$ cat src/rtl/whack_judge.sv
// rtl/whack_judge.sv - judges keypad presses against light-flick windows and keeps score
module whack_judge #(
  parameter int N_LIGHTS = 9,
  parameter int CNT_W    = 6
) (
  input  logic                clk,
  input  logic                reset,
  input  logic                start,
  input  logic [CNT_W-1:0]    total_points,
  input  logic                deathmatch,
  input  logic [N_LIGHTS-1:0] lights,
  input  logic                key_valid,
  input  logic [3:0]          key_code,
  output logic [CNT_W-1:0]    hits,
  output logic [CNT_W-1:0]    misses,
  output logic [CNT_W-1:0]    flicks,
  output logic                hit_pulse,
  output logic                miss_pulse,
  output logic                playing,
  output logic                game_over
);

  localparam logic [2:0] S_IDLE   = 3'd0;
  localparam logic [2:0] S_ARMED  = 3'd1;
  localparam logic [2:0] S_WINDOW = 3'd2;
  localparam logic [2:0] S_JUDGED = 3'd3;
  localparam logic [2:0] S_DONE   = 3'd4;

  localparam logic [CNT_W-1:0] CNT_MAX = '1;

  logic [2:0]       state_q, state_d;
  logic [3:0]       cur_idx_q, cur_idx_d;
  logic [CNT_W-1:0] hits_q, hits_d;
  logic [CNT_W-1:0] misses_q, misses_d;
  logic [CNT_W-1:0] flicks_q, flicks_d;
  logic [CNT_W-1:0] tot_q, tot_d;
  logic             dm_q, dm_d;
  logic             hit_pulse_q, hit_pulse_d;
  logic             miss_pulse_q, miss_pulse_d;

  logic       lit;
  logic [3:0] lit_idx;
  logic       key_ok;
  logic       moved;
  logic       is_hit, is_miss, close;

  // Zero or multiple bits set are both treated as dark
  always_comb begin
    lit     = (lights != '0) && ((lights & (lights - N_LIGHTS'(1))) == '0);
    lit_idx = 4'd0;
    for (int i = 0; i < N_LIGHTS; i++) begin
      if (lights[i]) lit_idx = 4'(i);
    end
    key_ok = key_valid && (32'(key_code) < N_LIGHTS);
    moved  = !lit || (lit_idx != cur_idx_q);
  end

  always_comb begin
    state_d      = state_q;
    cur_idx_d    = cur_idx_q;
    hits_d       = hits_q;
    misses_d     = misses_q;
    flicks_d     = flicks_q;
    tot_d        = tot_q;
    dm_d         = dm_q;
    hit_pulse_d  = 1'b0;
    miss_pulse_d = 1'b0;
    is_hit       = 1'b0;
    is_miss      = 1'b0;
    close        = 1'b0;

    case (state_q)
      S_ARMED: begin
        if (lit) begin
          state_d   = S_WINDOW;
          cur_idx_d = lit_idx;
        end
      end
      S_WINDOW: begin
        // A key is judged against the registered index even if the light moves this cycle
        if (key_ok) begin
          if (key_code == cur_idx_q) is_hit = 1'b1;
          else                       is_miss = 1'b1;
        end else if (moved) begin
          is_miss = 1'b1;
        end
        close = moved || (is_miss && dm_q);
        if (!close && (is_hit || is_miss)) state_d = S_JUDGED;
      end
      S_JUDGED: begin
        close = moved;
      end
      default: ;
    endcase

    if (is_hit) begin
      hits_d      = (hits_q == CNT_MAX) ? CNT_MAX : hits_q + 1'b1;
      hit_pulse_d = 1'b1;
    end
    if (is_miss) begin
      misses_d     = (misses_q == CNT_MAX) ? CNT_MAX : misses_q + 1'b1;
      miss_pulse_d = 1'b1;
    end

    if (close) begin
      flicks_d = (flicks_q == CNT_MAX) ? CNT_MAX : flicks_q + 1'b1;
      if ((({1'b0, flicks_q} + 1'b1) == {1'b0, tot_q}) || (is_miss && dm_q)) begin
        state_d = S_DONE;
      end else if (lit && (lit_idx != cur_idx_q)) begin
        state_d   = S_WINDOW;
        cur_idx_d = lit_idx;
      end else begin
        state_d = S_ARMED;
      end
    end

    if (start) begin
      state_d      = (total_points == '0) ? S_DONE : S_ARMED;
      cur_idx_d    = 4'd0;
      hits_d       = '0;
      misses_d     = '0;
      flicks_d     = '0;
      tot_d        = total_points;
      dm_d         = deathmatch;
      hit_pulse_d  = 1'b0;
      miss_pulse_d = 1'b0;
    end
  end

  always_ff @(posedge clk or negedge reset) begin
    if (!reset) begin
      state_q      <= S_IDLE;
      cur_idx_q    <= 4'd0;
      hits_q       <= '0;
      misses_q     <= '0;
      flicks_q     <= '0;
      tot_q        <= '0;
      dm_q         <= 1'b0;
      hit_pulse_q  <= 1'b0;
      miss_pulse_q <= 1'b0;
    end else begin
      state_q      <= state_d;
      cur_idx_q    <= cur_idx_d;
      hits_q       <= hits_d;
      misses_q     <= misses_d;
      flicks_q     <= flicks_d;
      tot_q        <= tot_d;
      dm_q         <= dm_d;
      hit_pulse_q  <= hit_pulse_d;
      miss_pulse_q <= miss_pulse_d;
    end
  end

  assign hits       = hits_q;
  assign misses     = misses_q;
  assign flicks     = flicks_q;
  assign hit_pulse  = hit_pulse_q;
  assign miss_pulse = miss_pulse_q;
  assign playing    = (state_q == S_ARMED) || (state_q == S_WINDOW) || (state_q == S_JUDGED);
  assign game_over  = (state_q == S_DONE);

endmodule

$ cat config.mk
export PLATFORM = ihp-sg13g2
export DESIGN_NAME = whack_judge
export DESIGN_NICKNAME = d
export VERILOG_FILES = /design/src/rtl/whack_judge.sv
export SDC_FILE = /design/constraint.sdc
export NUM_CORES = 1
export LEC_CHECK = 0
export ABC_AREA = 1
export BUFFER_PORTS_ARGS = -buffer_cell sg13g2_buf_2
export CORE_MARGIN = 24
export CORE_UTILIZATION = 35
export DETAILED_ROUTE_END_ITERATION = 8
export PLACE_DENSITY = 0.58
export SYNTH_ARGS = -nofsm -noshare
export SYNTH_HDL_FRONTEND = slang
export SYNTH_SLANG_ARGS = --single-unit
export TNS_END_PERCENT = 5
$ cat constraint.sdc
create_clock -name clk -period 2.2 [get_ports clk]
set_input_delay 0.44 -clock clk [delete_from_list [all_inputs] [get_ports clk]]
set_output_delay 0.44 -clock clk [all_outputs]
set_load 0.02 [all_outputs]
After elaboration in Yosys (flattened, before gate mapping)
Cells that the tools add are included. W data, S select, Z words.

Output and inout bits: 22. Bits of input ports: 24. Logic and storage cells: 95. Register bits after elaboration: 34.

Reductions and logical operators: 22. Bitwise logic cells: 1. Multiplexer cells: 45. Add/subtract/negate cells: 5. Order comparisons: 1. Equality and inequality tests: 12.

Operators with widths (count): $mux W6 (9); $mux W4 (12); $add A6 B1 Y6 const B (3); $eq A6 B6 Y1 const B (3); $mux W3 (6); $mux W1 (14); $and A9 B9 Y9 (1); $logic_not A9 Y1 (1); $reduce_bool A9 Y1 (1); $sub A9 B1 Y9 const B (1); $ne A4 B4 Y1 const B (2); $add A6 B1 Y7 const B (1); $eq A7 B6 Y1 (1); $eq A3 B2 Y1 const B (2); $logic_and A1 B1 Y1 (6); $logic_not A6 Y1 (1); $logic_or A1 B1 Y1 (6); $pmux W3 S2 (1); $reduce_bool A2 Y1 (3); $eq A4 B4 Y1 (1); $lt A4 B4 Y1 const B (1); $mux W2 (2); $ne A4 B4 Y1 (1); $reduce_bool A4 Y1 (1); 5 further kinds (6).

Logic depth before layout (Yosys ltp)
Gate-level depths: netlist of the first run.

Word-level depth: 21. Gate-level depth with buffers: 19. Mapped depth without buffers: 19.

Worst setup path before layout of the first run
OpenSTA, ideal clock, no wires.

Path kind: input to register. Start point: input port lights[4]. End point: register state_q[0]. Required time: 2.084 ns. Stages on the path: 17. Path buffers: 0. Library setup time: 0.116 ns. Slack: 0.528 ns. Arrival time: 1.556 ns. Cells stage by stage: inv_4 -> nand2_2 -> o21ai_1 -> nand2_2 -> nand2_2 -> nand2_1 -> nor2_1 -> nand2_1 -> nor2b_2 -> nand3_1 -> nand4_1 -> nand2_2 -> nor2_2 -> nand2_2 -> nand2b_2 -> nand2_1 -> nand2_1.

Word-level cells in the longest chain between the ends: 16. Elaborated cells on any way between the ends: 34. Classes of those cells: 1 x add/sub; 3 x eq/ne; 14 x mux; 1 x bitwise; 15 x reduce/logical.

Ends and longest elaborated chain: start, declared (line 11) `input logic [N_LIGHTS-1:0] lights,`; branches (longest 16 deep; another with $sub A9 B1 Y9); end signal, assigned (line 142) `state_q <= state_d;`; end, declared (line 31) `logic [2:0] state_q, state_d;`.

Several ways; the timed one is not identified. The select of a mux whose other input is x is not followed. A chain may end at the register's enable or synchronous reset.

Worst setup path in the final report of the first run
Start point: input port lights[5]. End point: register state_q[0].

Word-level cells in the longest chain between the ends: 15. Elaborated cells on any way between the ends: 33. Classes of those cells: 1 x add/sub; 3 x eq/ne; 13 x mux; 1 x bitwise; 15 x reduce/logical.

Ends and longest elaborated chain: branches (longest 15 deep; another with $sub A9 B1 Y9).

Several ways; the timed one is not identified. The select of a mux whose other input is x is not followed.

==> summary.md, run 1 <==
| Metric | Value |
|---|---|
| Syn. warnings | `1` |
| Fin. Hold Viols | `0` |
| P_leak | `401 nW` |
| CTS tree | `done` |
| Tot Pwr | `~1.6 mW` |
| Die area | `23500 um2` |
| Core Area | `10700 um2` |
| Nets | `381` |
| Global Route Usage Sum | `0.0467` |
| Total congestion overflow | `0` |
| Sequential share of the synthesized area | `0.428` |
| Syn avg cell area | `around 13 um2` |
| Largest net degree at the start of global routing | `9` |
| Rel. slew slack | `0.894` |
| Post-CTS setup buffers | `0` |
| Synth-to-Final Area Change | `15.1%` |
| Worst R2R Path Depth | `12` |
| I/O pin count | `46` |
| Antenna Diode Count | `0` |
| Worst reg2reg setup slack | `0.64 ns` |
| Status | `complete, no violations` |
| CTS buffer count | `9` |
| Register bit total from synthesis | `34` |
| Syn nets | `321` |
| Setup slack after layout | `0.411 ns` |
| Worst R2R End | `cur_idx_q[2]` |
| Detailed Route Iter0 Violations | `about 110` |
| Fin crit period | `between 1.5 and 2 ns` |
| CP max FO | `7` |
| DRC Markers | `0` |
| Post-route ant nets | `0` |
| Slowest stage delay, CP | `0.17 ns` |
| RSZ-0062 raised after global routing | `no` |
| Number of global-route vias before repair | `1985` |
| Critical path's slowest cell | `nor2_2` |
| CTS max path bufs | `2` |
| Max Clock Skew | `0.00527 ns` |
| Peak Freq | `0.559 GHz` |
| Hold path endpoint | `flicks[3]` |
| Post-detail-place hpwl | `6090 um` |
| Site Rows | `27` |
| Gate Count Post-Synth | `297` |
| Post-synthesis cell area | `3890 um2` |
| WL/cell | `21.2 um` |
| Tightest Pin Transition | `0.266 ns` |
| Via density | `5.36` |
| Yosys cell types | `26` |
| Die height | `approximately 150 um` |
| Max_cap viols | `0` |
| Crit-path most repeated cell | `nand2_2` |
| Hold_sp | `flicks[3]` |
| Die width | `between 150 and 200 um` |
| Vias | `1936` |
| Worst min-delay path category | `reg2reg` |
| Critical Path Start Type | `primary input` |
| First-pass GRT wire length | `12300 um` |
| Final setup viols | `0` |
| Number of tapcells | `0` |
| Ratio of final minimum period to clock period | `0.813` |
| Number of port buffers | `45` |
| Critical path's top delay family | `simple AND/OR/NAND/NOR gates` |
| CP required | `2.31 ns` |
| Critical path buffers and inverters | `2` |
| Clock Latency Late Sink | `between 0.2 and 0.25 ns` |
| Worst Hold Depth | `2` |
| Post-Route WL | `7650 um` |
| Capturing element type of the critical path | `flip-flop` |
| Sum Neg Setup Slack | `0 ns` |
| Root buf cell | `buf_4` |
| Crit path DAT | `1.90 ns` |
| Critical-path cell list | `buf_2, inv_8, nand2_2, o21ai_1, nand2_2, nand2_2, nand2_1, nor2_1, nand2_1, nor2b_2, nand3_1, nand4_1, nand2_2, nor2_2, nand2_2, nand2b_2, nand2_1, nand2_1` |
| Post-CTS resize count | `0` |
| Initial antenna violation count | `0` |
| Max Slew Vio Count | `0` |
| Ratio of total power to cell area | `359 nW/um2` |
| Fin area | `4480 um2` |
| RR Startpoint | `flicks[0]` |
| Hold_buf cts | `0` |
| Worst Setup SP | `lights[5]` |
| Peak supply drop | `0.00512 V` |
| Initial Util | `0.363` |
| Pre-CTS WS | `0.176 ns` |
| Placement Cell Area | `4320 um2` |
| Max-fanout violation count | `0` |
| Share of cells above drive strength 1 | `0.197` |
| CTS Sinks | `34` |
| H-Tree Depth | `3` |
| First-pass DRT Iterations | `4` |
| Clock transition at path regs | `0.04 ns` |
| GP Congestion | `0.514` |
| Crit Path Category | `in2reg` |
==> sequential cells by signal (all words and copies together) (netlist names), 3 cells and up <==
name	count
cur_idx_q	4
misses	6
state_q	3
flicks	6
tot_q	6
hits	6
==> cell usage in the layout (no fill, tap or decap), drive strengths merged <==
| cell type | n |
|---|---|
| nand2 | 74 |
| buf | 61 |
| inv | 55 |
| dfrbpq | 34 |
| nor2 | 34 |
| o21ai | 27 |
| a21oi | 18 |
| nand3 | 15 |
| xnor2 | 9 |
| nor3 | 7 |
| xor2 | 6 |
| nand2b | 5 |
| mux2 | 4 |
| nand4 | 3 |
| nor2b | 3 |
| and2 | 2 |
| nor4 | 2 |
| and3 | 1 |
| or3 | 1 |
==> worst register-to-register path: stages, from the launching register on <==
cell	delay [ns]
dfrbpq_1	0.25
nand2_1	0.12
nor3_1	0.11
inv_1	0.06
nor2_1	0.11
nand2_1	0.10
o21ai_1	0.11
nand4_1	0.19
nand3_1	0.10
nand2_2	0.09
inv_1	0.07
nand2_1	0.06
a21oi_1	0.07
==> Yosys cell counts <==
cell,instances,area share
or3_1,1,0.0033
inv_4,1,0.0028
xor2_1,6,0.022
dfrbpq_1,34,0.43
nor3_1,7,0.016
nor2b_2,1,0.0033
o21ai_1,27,0.063
inv_8,1,0.0047
buf_1,1,0.0019
nand2_2,7,0.020
nand2b_1,4,0.0093
mux2_1,4,0.019
and3_1,1,0.0033
nor2_1,29,0.054
nor4_1,2,0.0056
inv_1,47,0.066
xnor2_1,9,0.034
nand4_1,3,0.0084
nand2b_2,1,0.0037
nor2b_1,2,0.0047
buf_4,2,0.0075
nand2_1,67,0.12
and2_1,2,0.0047
a21oi_1,18,0.042
nand3_1,15,0.035
nor2_2,5,0.014
==> cell families (layout without fill, tap and decap cells) <==
| group | count (synthesis) | count (layout) | synth area share |
|---|---|---|---|
| muxes | 4 | 4 | 0.0186 |
| DFF | 34 | 34 | 0.428 |
| and+or+nand+nor | 147 | 147 | 0.310 |
| buffers and inverters | 52 | 116 | 0.0825 |
| xor gates and xnor gates | 15 | 15 | 0.0559 |
| AOI/OAI and AO/OA | 45 | 45 | 0.105 |
==> metrics by stage <==
stage | util | cells | hold WS [ns]
after floorplan | - | 297 | 0.281
after global placement | 0.402 | 346 | 0.294
after detailed placement | 0.402 | 346 | 0.299
after CTS | 0.418 | 361 | 0.313
after global routing | 0.418 | 361 | 0.341
final | 0.418 | 361 | 0.310
==> layout make-up <==
| cell class | count | area [um2] |
|---|---|---|
| fill | 715 | 6250 |
| timing repair buffer | 52 | 461 |
| sequential | 34 | 1670 |
| multi-input combinational | 211 | 1910 |
| clock buffer | 9 | 131 |
| inverter | 49 | 285 |
| clock inverter | 6 | 32.7 |
==> routing by layer <==
layer | wire length [um] | track usage | vias up
Metal5 | 0 | 0 | -
Metal3 | 3340 | 0.0729 | 29
Metal2 | 4190 | 0.119 | 824
Metal1 | - | - | 1083
Metal4 | 126 | 0 | 0
==> where the power goes <==
group          total [mW]  internal [mW]  switching (mW)
sequential          0.944          0.909          0.0346
combinational       0.343          0.132           0.211
clock               0.321          0.158           0.162
total                1.61           1.20           0.408
==> how the worst max path moves through the flow <==
stage,cells past startpoint,slack [ns],end
2_1_floorplan,17,0.53,state_q[0]
4_1_cts,18,0.42,state_q[0]
5_1_grt,18,0.23,state_q[0]
3_3_place_gp,18,0.21,state_q[2]
6_report,18,0.41,state_q[0]
3_5_place_dp,18,0.18,state_q[2]
(Power assumes the default switching activity.)
==> run 2: changes to the inputs <==
==> constraint.sdc (replaced) <==
create_clock -name clk -period 1.8 [get_ports clk]
set_input_delay 0.36 -clock clk [delete_from_list [all_inputs] [get_ports clk]]
set_output_delay 0.36 -clock clk [all_outputs]
set_load 0.02 [all_outputs]
==> run 2 against run 1 <==
  * Combinational power rose by 32%
  * Non-clock buffer count rose by 9
  * Flip-flop and latch count did not move
  * Sequential share of layout area fell by 0.68 points
  * Cell area rose by 1.9%
  * Register-to-register slack got worse by 0.37 ns
  * Critical path depth rose by 2
  * Setup slack got worse by 0.16 ns
  * Sequential power rose by 22%
  * Clock power rose by 19%
  * First-iteration DRC count rose by 9.9%
  * Critical endpoint unchanged
==> summary.md, run 2 (synthesized netlist as in run 1, its figures left out) <==
| Metric | Value |
|---|---|
| WL/cell | `20.6 um (was 21.2 um)` |
| Hold path endpoint | `flicks[4] (was flicks[3])` |
| NetSw | `0.491 mW (was 0.408 mW)` |
| Fill count | `711 (was 715)` |
| Post-CTS resize count | `0 (unchanged)` |
| Sum Neg Setup Slack | `0 ns (unchanged)` |
| Number of port buffers | `45 (unchanged)` |
| Most common cell after layout, fill and taps aside | `nand2_1 (unchanged)` |
| CTS tree | `done (unchanged)` |
| Post-detail-place hpwl | `6160 um (was 6090 um)` |
| I/O pin count | `46 (unchanged)` |
| Initial antenna violation count | `0 (unchanged)` |
| Worst reg2reg setup slack | `0.27 ns (was 0.64 ns)` |
| First-pass GRT wire length | `12400 um (was 12300 um)` |
| Sw Share | `0.248 (was 0.254)` |
| Crit path DAT | `1.66 ns (was 1.90 ns)` |
| CP max FO | `3 (was 7)` |
| Setup slack after layout | `0.253 ns (was 0.411 ns)` |
| Post-route ant nets | `0 (unchanged)` |
| Share of cells above drive strength 1 | `0.197 (about the same)` |
| Combinational share of power | `0.228 (was 0.213)` |
| Root buf cell | `buf_4 (unchanged)` |
| Max Slew Vio Count | `0 (unchanged)` |
| Core Area | `10700 um2 (unchanged)` |
| Post-CTS setup buffers | `0 (unchanged)` |
| Vias | `1935 (was 1936)` |
| Capturing element type of the critical path | `flip-flop (unchanged)` |
| Sequential Power Share | `0.578 (was 0.587)` |
| Critical path's slowest cell | `o21ai_1 (was nor2_2)` |
| Pint | `1.49 mW (was 1.20 mW)` |
| Nets | `390 (was 381)` |
| CP required | `1.91 ns (was 2.31 ns)` |
| Most frequent cells in the layout | `67 x nand2_1, 53 x inv_1, 47 x buf_2 (was 67 x nand2_1, 53 x inv_1, 46 x buf_2)` |
| Fin. Hold Viols | `0 (unchanged)` |
| Clock share of power | `0.193 (was 0.199)` |
| Die width | `153 um (unchanged)` |
| RSZ-0062 raised after global routing | `no (unchanged)` |
| Hold_sp | `flicks[4] (was flicks[3])` |
| Rel. slew slack | `0.888 (was 0.894)` |
| Critical Path Start Type | `primary input (unchanged)` |
| Ratio of total power to cell area | `434 nW/um2 (was 359 nW/um2)` |
| Detailed Route Iter0 Violations | `122 (was 111)` |
| Via density | `5.23 (was 5.36)` |
| Fin crit period | `around 1.5 ns` |
| Crit-path most repeated cell | `nand2_1 (was nand2_2)` |
| Max_cap viols | `0 (unchanged)` |
| Slowest stage delay, CP | `0.14 ns (was 0.17 ns)` |
| Die height | `153 um (unchanged)` |
| Tot Pwr | `1.98 mW (was 1.61 mW)` |
| Max-fanout violation count | `0 (unchanged)` |
| Synth-to-Final Area Change | `17.2% (was 15.1%)` |
| Site Rows | `27 (unchanged)` |
| Pre-CTS WS | `0.00458 ns (was 0.176 ns)` |
| Core Util, Final | `0.425 (was 0.418)` |
| Clock Latency Late Sink | `0.22 ns (was 0.23 ns)` |
| CTS buffer count | `9 (unchanged)` |
| Peak supply drop | `0.00230 V (was 0.00512 V)` |
| Worst R2R Path Depth | `13 (was 12)` |
| Largest net degree at the start of global routing | `9 (unchanged)` |
| Worst R2R End | `cur_idx_q[1] (was cur_idx_q[2])` |
| Die area | `23500 um2 (unchanged)` |
| DRC Markers | `0 (unchanged)` |
| H-Tree Depth | `3 (unchanged)` |
| Peak Freq | `0.647 GHz` |
| Global Route Usage Sum | `0.0468 (was 0.0467)` |
| Final setup viols | `0 (unchanged)` |
| First-pass DRT Iterations | `4 (unchanged)` |
| Total congestion overflow | `0 (unchanged)` |
| RR Startpoint | `flicks[1] (was flicks[0])` |
| Post-Route WL | `7640 um (was 7650 um)` |
| Antenna Diode Count | `0 (unchanged)` |
| GP Congestion | `0.516 (was 0.514)` |
| Critical-path cell list | `buf_2, inv_8, nand2_2, o21ai_1, nand2_2, nand2_2, nand2_1, nor2_1, nand2_1, nor2b_2, nand3_1, buf_1, nand3_1, nand2_1, nor2_1, nor2_1, nand2_2, nand2b_2, nand2_1, nand2_1 (was buf_2, inv_8, nand2_2, o21ai_1, nand2_2, nand2_2, nand2_1, nor2_1, nand2_1, nor2b_2, nand3_1, nand4_1, nand2_2, nor2_2, nand2_2, nand2b_2, nand2_1, nand2_1)` |
| Hold_buf cts | `0 (unchanged)` |
| Initial Util | `0.363 (unchanged)` |
| Number of global-route vias before repair | `2045 (was 1985)` |
| Tightest Pin Transition | `0.281 ns (was 0.266 ns)` |
| Status | `complete, no violations (unchanged)` |
| CTS Sinks | `34 (unchanged)` |
| P_leak | `398 nW (was 401 nW)` |
| Worst min-delay path category | `reg2reg (unchanged)` |
| Ratio of final minimum period to clock period | `0.859` |
| Max Clock Skew | `0.00376 ns (was 0.00527 ns)` |
| Crit Path Category | `in2reg (unchanged)` |
| Number of tapcells | `0 (unchanged)` |
| Worst Hold Depth | `2 (unchanged)` |
| CTS max path bufs | `2 (unchanged)` |
| Clock transition at path regs | `0.04 ns (about the same)` |
[run 2: changes by cell type in the layout (fill, tap and decap cells not counted)]
cell | previous run | this run
buf_1 | 6 | 13
buf_8 | 0 | 1
buf_2 | 46 | 47
[run 2: final cells by class]
class	instances	area [um2]	area share
clock inverter	6	32.7	0.00716
clock buffer	9	131	0.0286
timing repair buffer	61	544	0.119
multi-input combinational	211	1910	0.417
sequential	34	1670	0.365
inverter	49	285	0.0624
[run 2: power by group through the flow]
stage          sequential [mW]  clock, mW  combinational, mW
6_report                  1.15      0.383              0.452
2_1_floorplan             1.17          0              0.273
3_5_place_dp              1.16          0              0.457
4_1_cts                   1.15      0.395              0.459
5_1_grt                   1.15      0.432              0.510
3_3_place_gp              1.16          0              0.451
[run 2: how the worst max path moves through the flow]
stage | from | end | slack, ns | depth (start not counted)
after global routing | flicks[1] | cur_idx_q[3] | 0.03 | 13
after global placement | lights[5] | cur_idx_q[1] | 0.04 | 18
after CTS | flicks[1] | cur_idx_q[1] | 0.23 | 13
after detailed placement | lights[5] | state_q[2] | 0.005 | 20
after floorplan | lights[4] | state_q[0] | 0.21 | 17
final | lights[5] | state_q[0] | 0.25 | 20
[run 2: routing by layer]
metal   track usage  vias up  wire (um)
Metal5            0        -          0
Metal4            0        0         51
Metal3       0.0707       16       3160
Metal2        0.123      812       4420
Metal1            -     1107          -
[run 2: critical path: cells and delay by family]
kind / cells / cell delay [ns]
compound gates: 1 / 0.14
buf+inv: 3 / 0.21
simple gates: 16 / 0.96
[run 2: metrics by stage]
stage	hold slack (ns)	cells	cell area (um2)
after global placement	0.290	355	4400
after floorplan	0.281	297	3890
after detailed placement	0.293	355	4400
after CTS	0.306	370	4560
final	0.303	370	4560
after global routing	0.285	370	4560
